This design was run with modified .lib files in place of the original ASAP7 PDK's. Gate delays, capacitances and power were changed (see the excerpt below), so these are not the results of the original ASAP7. The PDK's .lef, .gds and wire RC files are unchanged.

--- src/rtl/mips_pkg.sv ---
`default_nettype none
// ============================================================================
//  Module      : mips_pkg
//  Description : Shared types and constants for the mips_cpu_harvard fetch
//                path: PC sequencer state encoding, reset/halt addresses,
//                the sequential PC increment and a target-alignment helper.
//  Revision    : 1.0 - initial release
// ============================================================================
package mips_pkg;

    // PC sequencer state: normal fetch, one delay slot pending, or stopped.
    typedef enum logic [1:0] {
        PC_RUN   = 2'b00,
        PC_DELAY = 2'b01,
        PC_HALT  = 2'b10
    } pc_state_t;

    // Boot ROM entry point of the MIPS kseg1 reset vector.
    localparam logic [31:0] RESET_VECTOR_DEFAULT = 32'hBFC0_0000;

    // Control transfer to this address stops the core.
    localparam logic [31:0] HALT_ADDR_DEFAULT    = 32'h0000_0000;

    // Sequential fetch step in bytes (one 32-bit instruction word).
    localparam logic [31:0] PC_INC               = 32'd4;

    // Word-align a redirect destination; the low two bits are dropped so the
    // fetch port only ever sees word addresses.
    function automatic logic [31:0] align_target(input logic [31:0] target);
        return {target[31:2], 2'b00};
    endfunction

endpackage : mips_pkg
`default_nettype wire

--- src/rtl/mips_pc_sequencer.sv ---
`default_nettype none
// ============================================================================
//  Module      : mips_pc_sequencer
//  Description : Program counter and fetch controller for mips_cpu_harvard.
//                Drives instr_address, applies branch/jump redirects after
//                exactly one delay-slot instruction and halts the core when
//                control reaches HALT_ADDR.
//  Revision    : 1.0 - initial release
// ============================================================================
module mips_pc_sequencer
    import mips_pkg::*;
#(
    parameter logic [31:0] RESET_VECTOR = RESET_VECTOR_DEFAULT,
    parameter logic [31:0] HALT_ADDR    = HALT_ADDR_DEFAULT
) (
    input  logic        clk,
    input  logic        reset,          // synchronous, active-low
    input  logic        clk_enable,
    input  logic        stall,
    input  logic        branch_taken,
    input  logic [31:0] branch_target,
    input  logic        jump,
    input  logic [31:0] jump_target,
    output logic [31:0] instr_address,
    output logic        in_delay_slot,
    output logic        active,
    output logic        misaligned
);

    // ------------------------------------------------------------------------
    // Registered state
    // ------------------------------------------------------------------------
    pc_state_t   r_state;
    logic [31:0] r_pc;
    logic [31:0] r_pending_target;
    logic        r_in_delay_slot;
    logic        r_active;
    logic        r_misaligned;

    // ------------------------------------------------------------------------
    // Next-PC datapath
    // ------------------------------------------------------------------------
    logic        w_advance;
    logic        w_redirect;
    logic [31:0] w_sel_target;
    logic [31:0] w_seq_pc;
    logic        w_seq_halts;
    logic        w_pending_halts;

    // Advance qualification, redirect target selection and halt detection.
    always_comb begin
        w_advance       = clk_enable && !stall && (r_state != PC_HALT);
        w_redirect      = jump || branch_taken;
        // Jump wins when the decoder reports both in the same cycle.
        w_sel_target    = jump ? jump_target : branch_target;
        // Carry-out of the increment is intentionally discarded (mod 2^32).
        w_seq_pc        = r_pc + PC_INC;
        w_seq_halts     = (w_seq_pc == HALT_ADDR);
        w_pending_halts = (r_pending_target == HALT_ADDR);
    end

    // ------------------------------------------------------------------------
    // PC register and sequencing FSM
    // ------------------------------------------------------------------------

    // Reset has absolute priority; otherwise registers move only on advance.
    always_ff @(posedge clk) begin
        if (!reset) begin
            r_state          <= PC_RUN;
            r_pc             <= RESET_VECTOR;
            r_pending_target <= 32'd0;
            r_in_delay_slot  <= 1'b0;
            r_active         <= 1'b1;
            r_misaligned     <= 1'b0;
        end else begin
            // misaligned is a single-cycle pulse; default it low every cycle.
            r_misaligned <= 1'b0;
            if (w_advance) begin
                case (r_state)
                    PC_RUN: begin
                        // Flag a bad redirect even if the delay slot itself
                        // happens to land on the halt address.
                        if (w_redirect) begin
                            r_misaligned <= |w_sel_target[1:0];
                        end
                        if (w_seq_halts) begin
                            r_pc            <= HALT_ADDR;
                            r_state         <= PC_HALT;
                            r_active        <= 1'b0;
                            r_in_delay_slot <= 1'b0;
                        end else begin
                            // The delay slot is always the next sequential word.
                            r_pc <= w_seq_pc;
                            if (w_redirect) begin
                                r_pending_target <= align_target(w_sel_target);
                                r_state          <= PC_DELAY;
                                r_in_delay_slot  <= 1'b1;
                            end
                        end
                    end
                    PC_DELAY: begin
                        // Any redirect seen here belongs to a delay-slot
                        // instruction and is dropped; the saved target wins.
                        r_pc            <= r_pending_target;
                        r_in_delay_slot <= 1'b0;
                        if (w_pending_halts) begin
                            r_state  <= PC_HALT;
                            r_active <= 1'b0;
                        end else begin
                            r_state  <= PC_RUN;
                        end
                    end
                    default: begin
                        // PC_HALT never advances; w_advance excludes it.
                        r_state <= r_state;
                    end
                endcase
            end
        end
    end

    // ------------------------------------------------------------------------
    // Outputs
    // ------------------------------------------------------------------------
    assign instr_address = r_pc;
    assign in_delay_slot = r_in_delay_slot;
    assign active        = r_active;
    assign misaligned    = r_misaligned;

endmodule : mips_pc_sequencer
`default_nettype wire

--- config.mk ---
export PLATFORM = asap7
export DESIGN_NAME = mips_pc_sequencer
export DESIGN_NICKNAME = d
export VERILOG_FILES = /design/src/rtl/mips_pkg.sv /design/src/rtl/mips_pc_sequencer.sv
export SDC_FILE = /design/constraint.sdc
export NUM_CORES = 1
export LEC_CHECK = 0
export BUFFER_PORTS_ARGS = -buffer_cell BUFx2_ASAP7_75t_R
export CAP_MARGIN = 15
export CORE_ASPECT_RATIO = 0.7
export CORE_UTILIZATION = 35
export CORNER = WC
export CTS_CLUSTER_SIZE = 30
export DETAILED_ROUTE_END_ITERATION = 10
export SYNTH_ARGS = -nofsm -noshare
export SYNTH_HDL_FRONTEND = slang
export SYNTH_SLANG_ARGS = --single-unit
export WC_NLDM_LIB_FILES = /design/modified/asap7sc7p5t_AO_RVT_SS_nldm_211120.lib /design/modified/asap7sc7p5t_INVBUF_RVT_SS_nldm_220122.lib /design/modified/asap7sc7p5t_OA_RVT_SS_nldm_211120.lib /design/modified/asap7sc7p5t_SIMPLE_RVT_SS_nldm_211120.lib /design/modified/asap7sc7p5t_SEQ_RVT_SS_nldm_220123.lib
--- constraint.sdc ---
# times in ps, capacitances in fF
create_clock -name clk -period 455 [get_ports clk]
set_input_delay 136.5 -clock clk [delete_from_list [all_inputs] [get_ports clk]]
set_output_delay 136.5 -clock clk [all_outputs]
set_load 2 [all_outputs]
--- asap7_excerpts/config.mk ---
# From asap7/config.mk (excerpt)
# A value set with ?= is a default, which the design's own settings replace.
export DONT_USE_CELLS          = *x1p*_ASAP7* *xp*_ASAP7*
export DONT_USE_CELLS          += SDF* ICG*
export IO_PLACER_H             ?= M4
export IO_PLACER_V             ?= M5
export MIN_ROUTING_LAYER       ?= M2
export MIN_CLK_ROUTING_LAYER   ?= M4
export MAX_ROUTING_LAYER       ?= M7
--- asap7_excerpts/tech.lef ---
# From asap7/lef/asap7_tech_1x_201209.lef (excerpt)
LAYER M2
  TYPE ROUTING ;
  DIRECTION HORIZONTAL ;
  WIDTH 0.018 ;
  PITCH 0.045 0.036 ;
END M2
LAYER M3
  TYPE ROUTING ;
  DIRECTION VERTICAL ;
  PITCH 0.036 ;
  WIDTH 0.018 ;
END M3
LAYER M4
  TYPE ROUTING ;
  DIRECTION HORIZONTAL ;
  PITCH 0.048 ;
  WIDTH 0.024 ;
END M4
LAYER M5
  TYPE ROUTING ;
  DIRECTION VERTICAL ;
  PITCH 0.048 ;
  WIDTH 0.024 ;
END M5
LAYER M6
  TYPE ROUTING ;
  DIRECTION HORIZONTAL ;
  PITCH 0.064 ;
  WIDTH 0.032 ;
END M6
LAYER M7
  TYPE ROUTING ;
  DIRECTION VERTICAL ;
  PITCH 0.064 ;
  WIDTH 0.032 ;
  TYPE ROUTING ;
  DIRECTION VERTICAL ;
END M7
# From asap7/lef/asap7sc7p5t_28_R_1x_220121a.lef (excerpt)
SITE asap7sc7p5t
  CLASS CORE ;
  SIZE 0.054 BY 0.270 ;
END asap7sc7p5t
--- asap7_excerpts/setRC.tcl ---
# From asap7/setRC.tcl (excerpt)
# kohm/um and fF/um, for estimates until the routed wires are extracted.
set_layer_rc -layer M2 -resistance 4.62311E-02 -capacitance 1.84542E-01
set_layer_rc -layer M3 -resistance 3.63251E-02 -capacitance 1.53955E-01
set_layer_rc -layer M4 -resistance 2.03083E-02 -capacitance 1.89434E-01
set_layer_rc -layer M5 -resistance 1.93005E-02 -capacitance 1.71593E-01
set_layer_rc -layer M6 -resistance 1.18619E-02 -capacitance 1.76146E-01
set_layer_rc -layer M7 -resistance 1.25311E-02 -capacitance 1.47030E-01
set_wire_rc -signal -resistance 3.23151E-02 -capacitance 1.73323E-01
set_wire_rc -clock -resistance 5.13971E-02 -capacitance 1.44549E-01
--- asap7_excerpts/modified/cells.lib ---
/* modified .lib (not the original values) */
/* Excerpt of the modified library that the flow read. Cells: for some kinds of gate, the type with
   the most instances after synthesis of run 1. It also covers part of the worst setup path after
   layout of run 1. Some of that path's arcs have their delay table, with only the index points near
   the path's slews and loads. The other tables are samples, cut to their first index points. Units
   and nominal conditions, the same in each file, are given once. Other cells, attributes and tables
   are omitted. */
/* /design/modified/asap7sc7p5t_AO_RVT_SS_nldm_211120.lib (modified) */
library (asap7sc7p5t_AO_RVT_SS_nldm_211120) {
  delay_model : table_lookup;
  capacitive_load_unit (1,ff);
  leakage_power_unit : "1pW";
  time_unit : "1ps";
  voltage_unit : "1V";
  nom_voltage : 0.63;
  lu_table_template (delay_template_7x7_x1) {
    variable_1 : input_net_transition;
    variable_2 : total_output_net_capacitance;
  }
  power_lut_template (power_template_7x7_x1) {
    variable_1 : input_transition_time;
    variable_2 : total_output_net_capacitance;
  }
  cell (AO21x1_ASAP7_75t_R) {
    area : 0.08748;
    leakage_power () {
      value : 1037.12;
    }
    pin (Y) {
      direction : output;
      function : "(A1 * A2) + (B)";
      max_capacitance : 46.08;
      timing () {
        related_pin : "A1";
        timing_sense : positive_unate;
        timing_type : combinational;
        cell_rise (delay_template_7x7_x1) {
          index_1 ("5, 10");
          index_2 ("0.72, 1.44");
          values ( \
            "17.6619, 21.4202", \
            "18.5657, 22.3263" \
          );
        }
      }
      internal_power () {
        related_pin : "B";
        when : "(!A1 * !A2)";
        rise_power (power_template_7x7_x1) {
          index_1 ("5, 10");
          index_2 ("0.72, 1.44");
          values ( \
            "0.0536688, 0.0554294", \
            "0.0521142, 0.0539429" \
          );
        }
      }
    }
    pin (A1) {
      direction : input;
      capacitance : 0.509361;
      rise_capacitance : 0.509361;
      fall_capacitance : 0.501989;
    }
    pin (A2) {
      direction : input;
      capacitance : 0.522969;
      rise_capacitance : 0.522734;
      fall_capacitance : 0.522969;
    }
    pin (B) {
      direction : input;
      capacitance : 0.52385;
      rise_capacitance : 0.520088;
      fall_capacitance : 0.52385;
    }
  }
}
/* /design/modified/asap7sc7p5t_INVBUF_RVT_SS_nldm_220122.lib (modified) */
library (asap7sc7p5t_INVBUF_RVT_SS_nldm_211120) {
  lu_table_template (delay_template_7x7_x1) {
    variable_1 : input_net_transition;
    variable_2 : total_output_net_capacitance;
  }
  cell (BUFx2_ASAP7_75t_R) {
    area : 0.0729;
    leakage_power () {
      value : 1716.17;
    }
    pin (Y) {
      direction : output;
      function : "A";
      max_capacitance : 92.16;
    }
    pin (A) {
      direction : input;
      capacitance : 0.53689;
      rise_capacitance : 0.53689;
      fall_capacitance : 0.536757;
    }
  }
  cell (BUFx6f_ASAP7_75t_R) {
    area : 0.1458;
    pin (Y) {
      direction : output;
      function : "A";
      max_capacitance : 184.32;
      timing () {
        related_pin : "A";
        timing_sense : positive_unate;
        timing_type : combinational;
        cell_fall (delay_template_7x7_x1) {
          index_1 ("20, 40, 80");
          index_2 ("5.76, 11.52");
          values ( \
            "35.0898, 41.2435", \
            "42.6149, 48.7363", \
            "53.9379, 60.4246" \
          );
        }
      }
    }
    pin (A) {
      direction : input;
      capacitance : 1.18639;
      rise_capacitance : 1.18639;
      fall_capacitance : 1.1851;
    }
  }
  cell (INVx1_ASAP7_75t_R) {
    area : 0.04374;
    leakage_power () {
      value : 381.865;
    }
    pin (Y) {
      direction : output;
      function : "!A";
      max_capacitance : 46.08;
      timing () {
        related_pin : "A";
        timing_sense : negative_unate;
        timing_type : combinational;
        cell_rise (delay_template_7x7_x1) {
          index_1 ("5, 10");
          index_2 ("0.72, 1.44, 2.88");
          values ( \
            "12.6188, 18.5716, 30.3259", \
            "14.866, 20.8599, 32.6277" \
          );
        }
      }
    }
    pin (A) {
      direction : input;
      capacitance : 0.555615;
      rise_capacitance : 0.555615;
      fall_capacitance : 0.554988;
    }
  }
}
/* /design/modified/asap7sc7p5t_OA_RVT_SS_nldm_211120.lib (modified) */
library (asap7sc7p5t_OA_RVT_SS_nldm_211120) {
  lu_table_template (delay_template_7x7_x1) {
    variable_1 : input_net_transition;
    variable_2 : total_output_net_capacitance;
  }
  power_lut_template (power_template_7x7_x1) {
    variable_1 : input_transition_time;
    variable_2 : total_output_net_capacitance;
  }
  cell (OA211x2_ASAP7_75t_R) {
    area : 0.11664;
    leakage_power () {
      value : 965.23;
    }
    pin (Y) {
      direction : output;
      function : "(A1 * B * C) + (A2 * B * C)";
      max_capacitance : 92.16;
      timing () {
        related_pin : "A2";
        timing_sense : positive_unate;
        timing_type : combinational;
        cell_fall (delay_template_7x7_x1) {
          index_1 ("20, 40");
          index_2 ("1.44, 2.88, 5.76");
          values ( \
            "64.5169, 72.0214, 83.9748", \
            "71.6471, 79.151, 91.0865" \
          );
        }
      }
      internal_power () {
        related_pin : "C";
        when : "(!A1 * A2 * B)";
        rise_power (power_template_7x7_x1) {
          index_1 ("5, 10, 20");
          index_2 ("1.44, 2.88, 5.76");
          values ( \
            "0.0951746, 0.0976688, 0.101215", \
            "0.0947272, 0.0972286, 0.100808", \
            "0.0939391, 0.0966392, 0.100168" \
          );
        }
      }
    }
    pin (A1) {
      direction : input;
      capacitance : 0.371065;
      rise_capacitance : 0.369044;
      fall_capacitance : 0.371065;
    }
    pin (A2) {
      direction : input;
      capacitance : 0.39475;
      rise_capacitance : 0.39475;
      fall_capacitance : 0.394381;
    }
    pin (B) {
      direction : input;
      capacitance : 0.299252;
      rise_capacitance : 0.299252;
      fall_capacitance : 0.295147;
    }
    pin (C) {
      direction : input;
      capacitance : 0.307628;
      rise_capacitance : 0.307628;
      fall_capacitance : 0.301981;
    }
  }
}
/* /design/modified/asap7sc7p5t_SIMPLE_RVT_SS_nldm_211120.lib (modified) */
library (asap7sc7p5t_SIMPLE_RVT_SS_nldm_211120) {
  lu_table_template (delay_template_7x7_x1) {
    variable_1 : input_net_transition;
    variable_2 : total_output_net_capacitance;
  }
  cell (AND2x2_ASAP7_75t_R) {
    area : 0.08748;
    leakage_power () {
      value : 1535.75;
    }
    pin (Y) {
      direction : output;
      function : "(A * B)";
      max_capacitance : 92.16;
      timing () {
        related_pin : "A";
        timing_sense : positive_unate;
        timing_type : combinational;
        cell_rise (delay_template_7x7_x1) {
          index_1 ("5, 10");
          index_2 ("1.44, 2.88, 5.76");
          values ( \
            "21.2487, 25.5093, 33.0135", \
            "22.3195, 26.578, 34.0874" \
          );
        }
      }
    }
    pin (A) {
      direction : input;
      capacitance : 0.492246;
      rise_capacitance : 0.492246;
      fall_capacitance : 0.480869;
    }
    pin (B) {
      direction : input;
      capacitance : 0.539427;
      rise_capacitance : 0.538877;
      fall_capacitance : 0.539427;
    }
  }
  cell (NAND2x1_ASAP7_75t_R) {
    area : 0.08748;
    leakage_power () {
      value : 540.547;
    }
    pin (Y) {
      direction : output;
      function : "(!A) + (!B)";
      max_capacitance : 46.08;
      timing () {
        related_pin : "A";
        timing_sense : negative_unate;
        timing_type : combinational;
        cell_rise (delay_template_7x7_x1) {
          index_1 ("5, 10");
          index_2 ("0.72, 1.44, 2.88");
          values ( \
            "16.7568, 22.0701, 32.4729", \
            "18.5974, 23.9564, 34.4023" \
          );
        }
      }
    }
    pin (A) {
      direction : input;
      capacitance : 0.878654;
      rise_capacitance : 0.878654;
      fall_capacitance : 0.847799;
    }
    pin (B) {
      direction : input;
      capacitance : 0.878222;
      rise_capacitance : 0.878134;
      fall_capacitance : 0.878222;
    }
  }
  cell (NOR2x2_ASAP7_75t_R) {
    area : 0.1458;
    pin (Y) {
      direction : output;
      function : "(!A * !B)";
      max_capacitance : 92.16;
      timing () {
        related_pin : "B";
        timing_sense : negative_unate;
        timing_type : combinational;
        cell_fall (delay_template_7x7_x1) {
          index_1 ("40, 80");
          index_2 ("1.44, 2.88, 5.76");
          values ( \
            "28.4467, 35.607, 46.7159", \
            "38.4507, 48.447, 63.7914" \
          );
        }
      }
    }
    pin (A) {
      direction : input;
      capacitance : 1.73772;
      rise_capacitance : 1.6882;
      fall_capacitance : 1.73772;
    }
    pin (B) {
      direction : input;
      capacitance : 1.85013;
      rise_capacitance : 1.85013;
      fall_capacitance : 1.84771;
    }
  }
  cell (NOR3x1_ASAP7_75t_R) {
    area : 0.16038;
    leakage_power () {
      value : 1351.23;
    }
    pin (Y) {
      direction : output;
      function : "(!A * !B * !C)";
      max_capacitance : 46.08;
    }
    pin (A) {
      direction : input;
      capacitance : 1.18718;
      rise_capacitance : 1.18718;
      fall_capacitance : 1.18267;
    }
    pin (B) {
      direction : input;
      capacitance : 1.1508;
      rise_capacitance : 1.1163;
      fall_capacitance : 1.1508;
    }
    pin (C) {
      direction : input;
      capacitance : 1.10748;
      rise_capacitance : 1.06622;
      fall_capacitance : 1.10748;
    }
  }
  cell (OR3x1_ASAP7_75t_R) {
    area : 0.08748;
    leakage_power () {
      value : 600.87;
    }
    pin (Y) {
      direction : output;
      function : "(A) + (B) + (C)";
      max_capacitance : 46.08;
    }
    pin (A) {
      direction : input;
      capacitance : 0.626064;
      rise_capacitance : 0.626064;
      fall_capacitance : 0.62522;
    }
    pin (B) {
      direction : input;
      capacitance : 0.582429;
      rise_capacitance : 0.574912;
      fall_capacitance : 0.582429;
    }
    pin (C) {
      direction : input;
      capacitance : 0.583023;
      rise_capacitance : 0.572839;
      fall_capacitance : 0.583023;
    }
  }
  cell (OR4x2_ASAP7_75t_R) {
    area : 0.11664;
    pin (Y) {
      direction : output;
      function : "(A) + (B) + (C) + (D)";
      max_capacitance : 92.16;
      timing () {
        related_pin : "A";
        timing_sense : positive_unate;
        timing_type : combinational;
        cell_fall (delay_template_7x7_x1) {
          index_1 ("40, 80");
          index_2 ("2.88, 5.76");
          values ( \
            "83.5795, 95.809", \
            "95.2441, 107.301" \
          );
        }
      }
    }
    pin (A) {
      direction : input;
      capacitance : 0.629742;
      rise_capacitance : 0.629742;
      fall_capacitance : 0.626474;
    }
    pin (B) {
      direction : input;
      capacitance : 0.578856;
      rise_capacitance : 0.572285;
      fall_capacitance : 0.578856;
    }
    pin (C) {
      direction : input;
      capacitance : 0.576151;
      rise_capacitance : 0.568403;
      fall_capacitance : 0.576151;
    }
    pin (D) {
      direction : input;
      capacitance : 0.596545;
      rise_capacitance : 0.585892;
      fall_capacitance : 0.596545;
    }
  }
  cell (OR5x1_ASAP7_75t_R) {
    area : 0.11664;
    pin (Y) {
      direction : output;
      function : "(A) + (B) + (C) + (D) + (E)";
      max_capacitance : 46.08;
      timing () {
        related_pin : "E";
        timing_sense : positive_unate;
        timing_type : combinational;
        cell_fall (delay_template_7x7_x1) {
          index_1 ("20, 40");
          index_2 ("1.44, 2.88");
          values ( \
            "86.4503, 98.4089", \
            "89.7455, 101.736" \
          );
        }
      }
    }
    pin (A) {
      direction : input;
      capacitance : 0.550686;
      rise_capacitance : 0.550686;
      fall_capacitance : 0.548313;
    }
    pin (B) {
      direction : input;
      capacitance : 0.495602;
      rise_capacitance : 0.488493;
      fall_capacitance : 0.495602;
    }
    pin (C) {
      direction : input;
      capacitance : 0.493841;
      rise_capacitance : 0.484587;
      fall_capacitance : 0.493841;
    }
    pin (D) {
      direction : input;
      capacitance : 0.4953;
      rise_capacitance : 0.4844;
      fall_capacitance : 0.4953;
    }
    pin (E) {
      direction : input;
      capacitance : 0.537704;
      rise_capacitance : 0.525676;
      fall_capacitance : 0.537704;
    }
  }
  cell (TIELOx1_ASAP7_75t_R) {
    area : 0.04374;
    leakage_power () {
      value : 1.53731;
    }
    pin (L) {
      direction : output;
      function : "0";
    }
  }
  cell (XNOR2x2_ASAP7_75t_R) {
    area : 0.16038;
    leakage_power () {
      value : 1803.98;
    }
    pin (Y) {
      direction : output;
      function : "(A * B) + (!A * !B)";
      max_capacitance : 92.16;
      timing () {
        related_pin : "A";
        timing_sense : positive_unate;
        timing_type : combinational;
        when : "B";
        cell_rise (delay_template_7x7_x1) {
          index_1 ("5, 10");
          index_2 ("1.44, 2.88");
          values ( \
            "28.3588, 33.5924", \
            "29.5357, 34.7712" \
          );
        }
      }
    }
    pin (A) {
      direction : input;
      capacitance : 0.730775;
      rise_capacitance : 0.730115;
      fall_capacitance : 0.730775;
    }
    pin (B) {
      direction : input;
      capacitance : 0.695621;
      rise_capacitance : 0.695621;
      fall_capacitance : 0.626655;
    }
  }
}
/* /design/modified/asap7sc7p5t_SEQ_RVT_SS_nldm_220123.lib (modified) */
library (asap7sc7p5t_SEQ_RVT_SS_nldm_220123) {
  lu_table_template (delay_template_7x7) {
    variable_1 : input_net_transition;
    variable_2 : total_output_net_capacitance;
  }
  power_lut_template (passive_power_template_7x1) {
    variable_1 : input_transition_time;
  }
  cell (DFFHQNx1_ASAP7_75t_R) {
    area : 0.2916;
    leakage_power () {
      value : 2361.18;
    }
    pin (QN) {
      direction : output;
      function : "IQN";
      max_capacitance : 46.08;
      timing () {
        related_pin : "CLK";
        timing_sense : non_unate;
        timing_type : rising_edge;
        cell_fall (delay_template_7x7) {
          index_1 ("10, 20, 40");
          index_2 ("0.72, 1.44, 2.88");
          values ( \
            "55.1898, 61.6669, 71.8779", \
            "58.0125, 64.4895, 74.6931", \
            "63.3411, 69.8151, 80.021" \
          );
        }
      }
    }
    pin (CLK) {
      direction : input;
      capacitance : 0.401974;
      rise_capacitance : 0.40191;
      fall_capacitance : 0.401974;
      internal_power () {
        when : "(!D * !QN)";
        fall_power (passive_power_template_7x1) {
          index_1 ("5, 10, 20");
          values ( \
            "0.320424, 0.318931, 0.316022" \
          );
        }
      }
    }
    pin (D) {
      direction : input;
      capacitance : 0.472253;
      rise_capacitance : 0.472253;
      fall_capacitance : 0.466791;
    }
    ff (IQN,IQNN) {
      clocked_on : "CLK";
      next_state : "!D";
    }
  }
}
The following results are with the modified .lib, not the original.
======== The excerpt's cells in the synthesized netlist of run 1 ========
cells by type
  cell                           number  area of all instances (sq um)
  INVx1                          70      3.062
  DFFHQNx1                       64      18.662
  AO21x1                         56      4.899
  BUFx2                          55      4.010
  OR3x1                          51      4.461
  OA211x2                        45      5.249
  AND2x2                         37      3.237
  NAND2x1                        10      0.875
  NOR3x1                         3       0.481
  XNOR2x2                        3       0.481
  OR5x1                          2       0.233
  NOR2x2                         1       0.146
  TIELOx1                        1       0.044
  types not in the excerpt (20)  153     16.402
  total                          551     62.242

======== Cell delays on the worst setup path of the routed design of run 1 ========
With extracted wires. A load is pins plus wire; the timer also models wire resistance, so a delay can differ from the table's value at that load.
start of the path
  path kind ............................... register to register
  clock arrival at the launching flip-flop .. 98.7 ps
arcs
  cell      arc      transitions  wire delay to the input (ps)  input transition (ps)  fanout  output load (fF)  arc delay (ps)
  DFFHQNx1  CLK->QN  rise->fall   0.0                           31.8                   2       1.22              65.6
  OR5x1     E->Y     fall->fall   0.1                           28.7                   2       1.92              91.7
  OR4x2     A->Y     fall->fall   0.5                           42.9                   5       5.05              93.4
  NOR3x2    A->Y     fall->rise   0.5                           52.2                   3       4.66              49.5
  NOR2x2    B->Y     rise->fall   0.7                           72.6                   2       2.67              44.7
  BUFx6f    A->Y     fall->fall   0.2                           51.7                   16      9.11              48.8
  OA211x2   A2->Y    fall->fall   1.1                           27.6                   1       0.88              64.3
end of the path
  data arrival time ....................... 559.8 ps
  required time ........................... 547.7 ps
  setup slack ............................. -12.1 ps

The following results are with the modified .lib, not the original.
==> key figures, run 1 <==
STA
  • Setup ws final: -12.06 ps
  • Period utilisation layout: 102.7%
  • Fin. Hold Viols: 0
  • Worst Skew: approximately 6.3 ps
  • Fmax: about 2.1 GHz
  • RSZ-0062 raised after global routing: yes
  • Worst Tran Pin Value: 139.2 ps
  • Max-slew headroom: between 50% and 60%
  • Max Slew Vio Count: 0
  • TNS Setup: -290.8 ps
  • Hold Slack: 71.76 ps
  • Minimum clock period: between 400 and 500 ps
  • Setup violators final: 31

Clock tree
  • Reg clk slew, reported paths: 33 ps
  • # clock sinks: 64
  • CTS Buffer Depth: 2
  • CTS tree: done
  • CTS root buffer: BUFx4
  • H-tree depth: 3
  • Total CTS buffers: 9
  • Worst skew pair latency: around 100 ps

Yosys
  • Mapped Avg Cell Area: 0.1130 um2
  • Post-synthesis cell area: 62.24 um2
  • Ranking of synthesized cells by area: DFFHQNx1 (30%), OA211x2 (8.4%), AO21x1 (7.9%)
  • #FFs+latches synth: 64
  • Syn Inst Count: between 500 and 600
  • Top_reg_cell synth: DFFHQNx1
  • Ys async rst share: 0%
  • Register area share after synthesis: about 30%
  • Synth warn: 1
  • Dominant cell by count in the synthesized netlist: INVx1
  • Synth cell types: 33
  • Synth top area share: 29.98%
  • Commonest cells in the netlist: INVx1 (70), DFFHQNx1 (64), AO21x1 (56)
  • Area leader, netlist: DFFHQNx1

Routing
  • Vias per std cell: 7.247
  • Wirelength, routed: 1.604 mm
  • DR WL M3: around 670 um
  • DRT M2 WL: around 710 um
  • DR WL/cell: approximately 2.2 um
  • DRT antenna net count: 0
  • M4 Wirelength: 183 um
  • Vias after detailed routing: 5225
  • DRC errors left: 0
  • Drt pass-1 iters: 4
  • Initial DRC Count: 140

Floorplan
  • Total core area: around 180 um2
  • Boundary Pins: around 110
  • Die outline width: 17.94 um
  • Die area: around 240 um2
  • Row count: 41
  • Initial Util: 35.42%
  • DIE HEIGHT: between 10 and 15 um

Critical path
  • Crit Path Category: flop to flop
  • Critical path peak fanout: 16
  • End point of the critical path: r_pending_target[27]$_SDFFE_PN0P_
  • CP arrival: ~560 ps
  • FF-to-FF path depth: 6
  • Crit Reg-Reg Endpoint: r_pending_target[27]$_SDFFE_PN0P_
  • Worst setup path startpoint: instr_address[6]$_SDFFE_PN0P_
  • Reg2reg setup slack: -12 ps
  • Type of origin of the critical path: flop
  • Critical R2R Launch: instr_address[6]$_SDFFE_PN0P_
  • Worst Path Required: 548 ps
  • Crit. End Element: flop

Power and ir drop
  • Psw: about 0.081 mW
  • Total power: around 0.25 mW
  • Pwr/cell area: roughly 3400 nW/um2
  • Clock power frac: a little under a third
  • Maximum vdd drop: 1164 uV
  • Leak Pwr: between 600 and 700 nW
  • Sequential fraction of design power: between 40% and 50%
  • Sw frac: 33.00%
  • Combinational fraction of design power: a little over a quarter
  • Internal Power: between 0.15 and 0.2 mW

GRT
  • First-pass GRT wire length: 2.515 mm
  • Tot GR Track Use: 8.238%
  • GRT overflow: 0
  • Largest net degree at the start of global routing: 36
  • Number of global-route vias before repair: 4924

Place
  • Detailed placement HPWL: between 1 and 1.5 mm
  • IO Port Bufs: 102
  • Routability Congestion: just under 0.6
  • Placed cell areas: approximately 70 um2

Cells and area
  • Area Growth Syn to Fin: 15.27%
  • Post-route cell area: a little over 70 um2
  • Fraction of layout cells with a size suffix above 1: between 40% and 50%
  • N_diodes: 0
  • Filler instances: roughly 910
  • Final nets: roughly 710
  • Layout Utilization: 40.82%

Hold path
  • Worst hold path class: flop to flop
  • Hold path startpoint: active$_SDFFE_PN1P_

Flow run
  • Max_cap viols: 0

Status
  • Status: finished, violations left
  • Failing checks: negative setup slack
-- sequential cells by signal, indices dropped and copies added, names as in the netlist --
signal	cells
active	1
instr_address	30
misaligned	1
r_pending_target	30
r_state	2
-- layout make-up --
cell class | count | area, um2 | area share, %
Tie cell | 2 | 0.08748 | 0.1219
Tap cell | 82 | 2.391 | 3.333
Sequential cell | 64 | 18.66 | 26.01
Inverter | 70 | 3.091 | 4.308
Timing Repair Buffer | 161 | 12.39 | 17.27
Multi-Input combinational cell | 328 | 33.61 | 46.84
Clock buffer | 14 | 1.516 | 2.113
-- logic make-up (layout without fill, tap and decap cells) --
group / count (synthesis) / count (layout) / share of synthesized area (%)
AOI/OAI and AO/OA: 173 / 173 / 30.22
and+or+nand+nor: 152 / 152 / 22.96
xor gates and xnor gates: 3 / 3 / 0.7730
DFF: 64 / 64 / 29.98
other: 1 / 2 / 0.07027
buffers and inverters: 158 / 245 / 16.00
-- critical path, cell delays in order, from the launching register on --
cell and delay (ps):
DFFHQNx1 66, OR5x1 92, OR4x2 93, NOR3x2 50, NOR2x2 45, BUFx6f 49
OA211x2 64
-- metrics by stage --
| stage | worst slack, ps | cells |
|---|---|---|
| finish | -12.06 | 721 |
| global route | -26.96 | 721 |
| CTS | -16.59 | 720 |
| detailed placement | -23.97 | 703 |
| global placement | -20.44 | 703 |
| floorplan | -60.18 | 552 |
-- metal layers --
layer  global-route usage [%]  part of all wire [%]
M7                          0                     0
M6                          0                     0
M5                      1.810                   2.6
M4                      3.748                    11
M3                      14.06                    42
M2                      20.97                    44
-- how the worst min path moves through the flow --
stage / endpoint / cells past startpoint
after detailed placement: active$_SDFFE_PN1P_ / 1
after floorplan: active$_SDFFE_PN1P_ / 1
after global placement: active$_SDFFE_PN1P_ / 1
after CTS: active$_SDFFE_PN1P_ / 1
final: active$_SDFFE_PN1P_ / 1
after global routing: active$_SDFFE_PN1P_ / 1
-- repair_timing --
action	in CTS	in global routing
resized for setup	5	1
setup buffers	2	2
cloned	1	0
hold buffers	0	0
pin swaps	2	3
setup endpoints to repair	36	40
-- layout by cell type (no fill, tap or decap), types with 7 or more instances in the layout --
master,count
BUFx6f,8
AND3x1,8
OA211x2,45
AND2x2,37
BUFx4,9
OR2x2,9
DFFHQNx1,64
NAND2x1,10
AND4x1,7
OR3x1,51
AO21x1,56
OR4x1,14
OAI21x1,13
INVx1,68
AO32x1,9
BUFx2,151
OA21x2,33
-- power by group through the flow --
| stage | combinational, mW | sequential, mW | clock (mW) |
|---|---|---|---|
| finish | 0.0664 | 0.105 | 0.0738 |
| global placement | 0.0652 | 0.109 | 0 |
| CTS | 0.0666 | 0.105 | 0.0738 |
| detailed placement | 0.0658 | 0.109 | 0 |
| floorplan | 0.0511 | 0.109 | 0 |
| global route | 0.0704 | 0.106 | 0.0785 |
(Power assumes the default switching activity.)
==> inputs of run 2 (changes only) <==
- CORE_UTILIZATION: 35 -> 50
- CTS_CLUSTER_DIAMETER: not set -> 40
- PLACE_DENSITY: not set -> 0.78
The following results are with the modified .lib, not the original.
==> run 2 against run 1 <==
  * Critical path depth unchanged
  * Clock power up 16%
  * Global-route usage up 2.9 points
  * The flow still finishes with violations (negative setup slack)
  * Fmax down 1.0%
  * Flip-flop and latch count unchanged
  * Sequential share of layout area down 0.40 points
  * Critical endpoint is now instr_address[31]$_SDFFE_PN1P_
  * Wire length down 2.6%
  * Sequential power about the same
  * First-iteration DRC count up 22%
==> key figures, run 2 (synthesis gave the netlist of run 1 again) <==
Status
  • Status: finished, violations left
  • Failing checks: negative setup slack

Cells and area
  • Final nets: 713 (+0.99%)
  • Area Growth Syn to Fin: 17.08%
  • Filler instances: 659 (-28%)
  • Commonest non-fill, non-tap cell in the layout: BUFx2
  • Fraction of layout cells with a size suffix above 1: 49.07% (+0.40 points)
  • Commonest cells after routing, fill and taps aside: BUFx2 (151), INVx1 (68), DFFHQNx1 (64), AO21x1 (56), OR3x1 (51)
  • N_diodes: 0 (unchanged)
  • Post-route cell area: 72.87 um2 (+1.6%)
  • Layout Utilization: 59.76% (+19 points)

STA
  • Setup violators final: 35 (+13%)
  • Period utilisation layout: 103.7% (+1.1 points)
  • Worst Skew: 7.896 ps (+1.581 ps)
  • Setup ws final: -16.91 ps (-4.845 ps)
  • Max-slew headroom: 35.01% (-21 points)
  • Fmax: 2.119 GHz (-1.0%)
  • Fin. Hold Viols: 0 (unchanged)
  • RSZ-0062 raised after global routing: yes
  • Hold Slack: 76.28 ps (+4.519 ps)
  • Worst Tran Pin Value: 208.0 ps (+68.77 ps)
  • Minimum clock period: 471.9 ps (+4.845 ps)
  • Max Slew Vio Count: 0 (unchanged)

Place
  • DP Worst Slack: -47.31 ps (-23.34 ps)
  • IO Port Bufs: 102 (unchanged)
  • Routability Congestion: 0.5782 (-0.60%)
  • Detailed placement HPWL: 1.177 mm (-6.6%)
  • Placed cell areas: 69.60 um2 (-0.29%)

Clock tree
  • Total CTS buffers: 9 (unchanged)
  • # clock sinks: 64 (unchanged)
  • Worst skew pair latency: 102 ps (+3 ps)
  • CTS tree: done
  • H-tree depth: 3 (unchanged)
  • CTS root buffer: BUFx4
  • CTS Buffer Depth: 2 (unchanged)
  • Reg clk slew, reported paths: 36 ps (+3 ps)

Floorplan
  • DIE HEIGHT: 11.34 um (-14%)
  • Die outline width: 15.34 um (-15%)
  • Initial Util: 51.04% (+16 points)
  • Boundary Pins: 105 (unchanged)
  • Row count: 34 (-17%)
  • Total core area: 121.9 um2 (-31%)
  • Die area: 173.8 um2 (-26%)

GRT
  • Tot GR Track Use: 11.15% (+2.9 points)
  • First-pass GRT wire length: 2.425 mm (-3.6%)
  • Largest net degree at the start of global routing: 31 (-14%)
  • GRT overflow: 0 (unchanged)
  • Number of global-route vias before repair: 4983 (+1.2%)

Power and ir drop
  • Sequential fraction of design power: 40.8% (-2.1 points)
  • Maximum vdd drop: 1245 uV (+7.0%)
  • Psw: 0.08500 mW (+4.9%)
  • Pwr/cell area: 3533 nW/um2 (+3.3%)
  • Internal Power: 0.1718 mW (+4.9%)
  • Clock power frac: 33.4% (+3.3 points)
  • Sw frac: 33.01% (about the same)
  • Combinational fraction of design power: 25.8% (-1.2 points)
  • Leak Pwr: 685.2 nW (+6.3%)

Routing
  • M4 Wirelength: 250 um (+37%)
  • DRT M2 WL: 562 um (-21%)
  • DRC errors left: 0 (unchanged)
  • Drt pass-1 iters: 4 (unchanged)
  • Initial DRC Count: 171 (+22%)
  • DR WL/cell: 2.183 um (-1.9%)
  • DRT antenna net count: 0 (unchanged)
  • Wirelength, routed: 1.563 mm (-2.6%)
  • DR WL M3: 698 um (+4.2%)
  • Vias per std cell: 7.501 (+3.5%)
  • Vias after detailed routing: 5371 (+2.8%)

Critical path
  • Crit. End Element: flop
  • Max stage delay cell, worst path: OR5x1
  • CP arrival: 568 ps (+8 ps)
  • Crit Path Category: flop to flop
  • Total buffers and inverters traversed by the critical path: 1 (unchanged)
  • Worst path most repeated cell: OR4x1
  • Type of origin of the critical path: flop
  • Crit-path leading delay family: simple AND/OR/NAND/NOR gates
  • Worst Path Required: 551 ps (+4 ps)
  • Critical path peak fanout: 3 (-13)
  • CP max stage delay: 90 ps (-4 ps)
  • Crit path cell chain: OR5x1 > OR4x1 > BUFx3 > OR3x1 > OR4x1 > OA211x2

Hold path
  • Worst hold path class: flop to flop

Flow run
  • Max_cap viols: 0 (unchanged)
-- run 2: cell types whose count changed in the layout (fill, tap and decap cells not counted), sizes merged --
cell  change
INV       +3
NOR2      +3
BUF       +3
-- run 2: per-stage QoR --
step	std cells	power [mW]	TNS, ps
6_report	716	0.2575	-395.5
5_1_grt	716	0.2650	-789.1
4_1_cts	716	0.2566	-246.1
3_5_place_dp	692	0.1735	-1417
3_3_place_gp	692	0.1724	-1187
2_1_floorplan	552	0.1604	-1913
-- run 2: final timing paths --
check                                                       start                        endpoint  slack [ps]  depth (start not counted)
worst min-delay path            r_pending_target[23]$_SDFFE_PN0P_  instr_address[23]$_SDFFE_PN1P_          76                          2
worst max register to register      instr_address[6]$_SDFFE_PN0P_  instr_address[31]$_SDFFE_PN1P_         -17                          6
worst max-delay path                instr_address[6]$_SDFFE_PN0P_  instr_address[31]$_SDFFE_PN1P_         -17                          6
worst min register to register  r_pending_target[23]$_SDFFE_PN0P_  instr_address[23]$_SDFFE_PN1P_          76                          2
-- run 2: final cells by class --
cell class / count / area (um2) / share of cell area, %
well taps: 68 / 1.983 / 2.721
tie cells: 2 / 0.08748 / 0.1200
flip-flops and latches: 64 / 18.66 / 25.61
repair buffers: 165 / 13.08 / 17.95
multi-input cells: 331 / 34.02 / 46.68
clock inverters: 3 / 0.2333 / 0.3201
clock buffers: 13 / 1.706 / 2.341
inverters: 70 / 3.106 / 4.262
-- run 2: power by group through the flow --
stage	clock [mW]	combinational [mW]	sequential, mW
after floorplan	0	0.0511	0.109
after global placement	0	0.0640	0.108
after detailed placement	0	0.0649	0.109
after CTS	0.0857	0.0658	0.105
after global routing	0.0899	0.0696	0.105
final	0.0859	0.0664	0.105
-- run 2: layer usage --
layer	GRT usage [%]	vias up	part of all wire, %
M6	0	0	0
M2	25.68	2751	36
M1	-	2066	-
M5	2.542	0	3.3
M3	20.91	477	45
M4	5.389	77	16
M7	0	-	0
-- run 2: tightest hold or removal path: stages (launching register included) --
cell and delay (ps):
DFFHQNx1 69, AO21x1 25, AOI21x1 9
-- run 2: repair_timing --
item	4_1_cts	5_1_grt
hold buffers	0	0
pin swaps	29	6
gates cloned	5	0
resized for setup	11	3
setup buffers	3	0
setup endpoints to repair	37	40
==> inputs of run 3 (changes only) <==
- GPL_TIMING_DRIVEN: not set -> 0
The following results are with the modified .lib, not the original.
==> run 3 against run 2 <==
  * Wire length grew 6.1%
  * Highest routed layer unchanged
  * Largest cell class unchanged
  * Critical path type unchanged
  * Flip-flop and latch count is the same
  * The run still ends with negative setup slack unresolved
  * Die area is the same
  * Combinational power grew 7.7%
==> key figures, run 3 (synthesis gave the netlist of run 1 again) <==
Status
  • Failing checks: negative setup slack
  • Status: finished, violations left

Floorplan
  • Initial Util: 51.04% (unchanged)
  • Row count: 34 (unchanged)
  • Die area: 173.8 um2 (unchanged)
  • Boundary Pins: 105 (unchanged)
  • Die outline width: 15.34 um (unchanged)
  • Total core area: 121.9 um2 (unchanged)
  • DIE HEIGHT: 11.34 um (unchanged)

Clock tree
  • Total CTS buffers: 9 (unchanged)
  • CTS Buffer Depth: 2 (unchanged)
  • CTS tree: done
  • H-tree depth: 3 (unchanged)
  • # clock sinks: 64 (unchanged)
  • Worst skew pair latency: 103 ps (about the same)
  • Reg clk slew, reported paths: 38 ps (about the same)
  • CTS root buffer: BUFx4

Cells and area
  • Layout Utilization: 63.31% (+3.6 points)
  • Commonest non-fill, non-tap cell in the layout: BUFx2
  • Fraction of layout cells with a size suffix above 1: 54.26% (+5.2 points)
  • Final nets: 769 (+7.9%)
  • Area Growth Syn to Fin: 24.03%
  • Commonest cells after routing, fill and taps aside: BUFx2 (174), INVx1 (66), DFFHQNx1 (64), AO21x1 (56), OR3x1 (49)
  • N_diodes: 0 (unchanged)

Power and ir drop
  • Combinational fraction of design power: 27.7% (+1.9 points)
  • Maximum vdd drop: 1131 uV (-9.1%)
  • Total power: 0.2580 mW (+0.22%)
  • Pwr/cell area: 3342 nW/um2 (-5.4%)
  • Leak Pwr: 792.0 nW (+16%)
  • Clock power frac: 31.3% (-2.1 points)
  • Sequential fraction of design power: 40.9% (about the same)
  • Psw: 0.09053 mW (+6.5%)
  • Internal Power: 0.1667 mW (-3.0%)
  • Sw frac: 35.08% (+2.1 points)

Routing
  • Initial DRC Count: 184 (+7.6%)
  • Vias per std cell: 7.434 (-0.90%)
  • Vias after detailed routing: 5739 (+6.9%)
  • DR WL/cell: 2.148 um (-1.6%)
  • Wirelength, routed: 1.658 mm (+6.1%)
  • Drt pass-1 iters: 4 (unchanged)
  • DRC errors left: 0 (unchanged)
  • DRT antenna net count: 0 (unchanged)

Flow run
  • Max_cap viols: 0 (unchanged)

Hold path
  • Hold path startpoint: active$_SDFFE_PN1P_
  • Worst hold path class: flop to flop
  • Hold Path Cell Cnt: 1 (-1)
  • Hold EP: active$_SDFFE_PN1P_

GRT
  • Number of global-route vias before repair: 5283 (+6.0%)
  • Largest net degree at the start of global routing: 13 (-58%)
  • Tot GR Track Use: 11.66% (+0.50 points)
  • First-pass GRT wire length: 2.528 mm (+4.2%)
  • GRT overflow: 0 (unchanged)

Critical path
  • FF-to-FF path depth: 8 (+2)
  • CP arrival: 613 ps (+45 ps)
  • Type of origin of the critical path: flop
  • Critical R2R Launch: instr_address[6]$_SDFFE_PN0P_
  • Crit Reg-Reg Endpoint: r_pending_target[13]$_SDFFE_PN0P_
  • Crit Path Category: flop to flop
  • Crit. End Element: flop
  • Worst Path Required: 554 ps (+3 ps)
  • Reg2reg setup slack: -59 ps (-42 ps)
  • Critical path peak fanout: 10 (+7)

Place
  • DP Worst Slack: -113.6 ps (-66.29 ps)
  • Detailed placement HPWL: 1.241 mm (+5.4%)
  • IO Port Bufs: 102 (unchanged)
  • Routability Congestion: 0.5835 (+0.92%)

STA
  • Fin. Hold Viols: 0 (unchanged)
  • TNS Setup: -1809 ps (-1414 ps)
  • Setup ws final: -59.15 ps (-42.24 ps)
  • Max Slew Vio Count: 0 (unchanged)
  • Fmax: 1.945 GHz (-8.2%)
  • Max-slew headroom: 50.73% (+16 points)
  • Setup violators final: 40 (+14%)
  • Worst Tran Pin Value: 157.7 ps (-50.29 ps)
  • Worst Skew: 7.418 ps (-0.4778 ps)
  • RSZ-0062 raised after global routing: yes
  • Minimum clock period: 514.1 ps (+42.24 ps)
  • Period utilisation layout: 113.0% (+9.3 points)
## run 3: cell types whose count changed in the layout (fill, tap and decap cells not counted), moves of 3 or more
cell    previous run  this run
NOR2x2             4         1
INVx2              1         4
INVx4              1         4
INVx3              3         0
BUFx6f             8        13
OR4x1             16        13
OR4x2              0         3
BUFx3              3        37
BUFx2            151       174
## run 3: cell type report
class	instances	area, um2
Tap cell	68	1.983
Buffer	65	5.599
Inverter	70	3.120
Tie cell	2	0.08748
Timing Repair Buffer	159	12.22
Clock inverter	5	0.4520
Sequential cell	64	18.66
Clock buffer	11	1.298
Fill cell	651	44.75
Multi-Input combinational cell	328	33.78
## run 3: metrics by stage
step | std cells | hold WS, ps | instance area, um2
floorplan | 552 | 65.84 | 62.45
global placement | 722 | 71.85 | 71.86
detailed placement | 722 | 72.15 | 71.86
CTS | 761 | 72.24 | 76.47
global route | 772 | 73.29 | 77.20
finish | 772 | 71.35 | 77.20
## run 3: worst max path at each step
stage | startpoint | endpoint | slack, ps | cells after the start
after floorplan | instr_address[16]$_SDFFE_PN0P_ | r_pending_target[17]$_SDFFE_PN0P_ | -60 | 7
after global placement | instr_address[16]$_SDFFE_PN0P_ | r_pending_target[5]$_SDFFE_PN0P_ | -112 | 7
after detailed placement | instr_address[16]$_SDFFE_PN0P_ | r_pending_target[30]$_SDFFE_PN0P_ | -114 | 7
after CTS | instr_address[6]$_SDFFE_PN0P_ | r_pending_target[13]$_SDFFE_PN0P_ | -60 | 8
after global routing | instr_address[5]$_SDFFE_PN0P_ | r_pending_target[7]$_SDFFE_PN0P_ | -65 | 8
final | instr_address[6]$_SDFFE_PN0P_ | r_pending_target[13]$_SDFFE_PN0P_ | -59 | 8
## run 3: timing repair
action / CTS / global route
resized for setup: 31 / 12
cloned: 1 / 0
setup buffers: 38 / 21
setup endpoints to repair: 45 / 55
hold buffers: 0 / 0
hold endpoints to repair: 0 / 0
pin swaps: 38 / 18
## run 3: routing by layer
metal  up-vias  global-route usage (%)  share of wire, %  routed length, um
M4          79                   5.296                16                266
M2        2923                   27.54                37                609
M7           -                       0                 0                  0
M5           0                   2.764               3.4                 57
M1        2174                       -                 -                  -
M6           0                       0                 0                  0
M3         563                   21.47                44                725
## run 3: critical path, stage by stage (launching register included)
cell and delay [ps]:
DFFHQNx1 72, OR5x1 93, OR4x1 67, BUFx6f 37
NOR3x2 39, NOR2x2 58, BUFx6f 49, OA211x2 61
BUFx3 33
## run 3: power groups by stage
stage | clock network [mW] | logic, mW | registers, mW
3_5_place_dp | 0 | 0.0677 | 0.111
5_1_grt | 0.0848 | 0.0748 | 0.106
4_1_cts | 0.0802 | 0.0698 | 0.106
3_3_place_gp | 0 | 0.0669 | 0.111
6_report | 0.0809 | 0.0715 | 0.106
2_1_floorplan | 0 | 0.0511 | 0.109
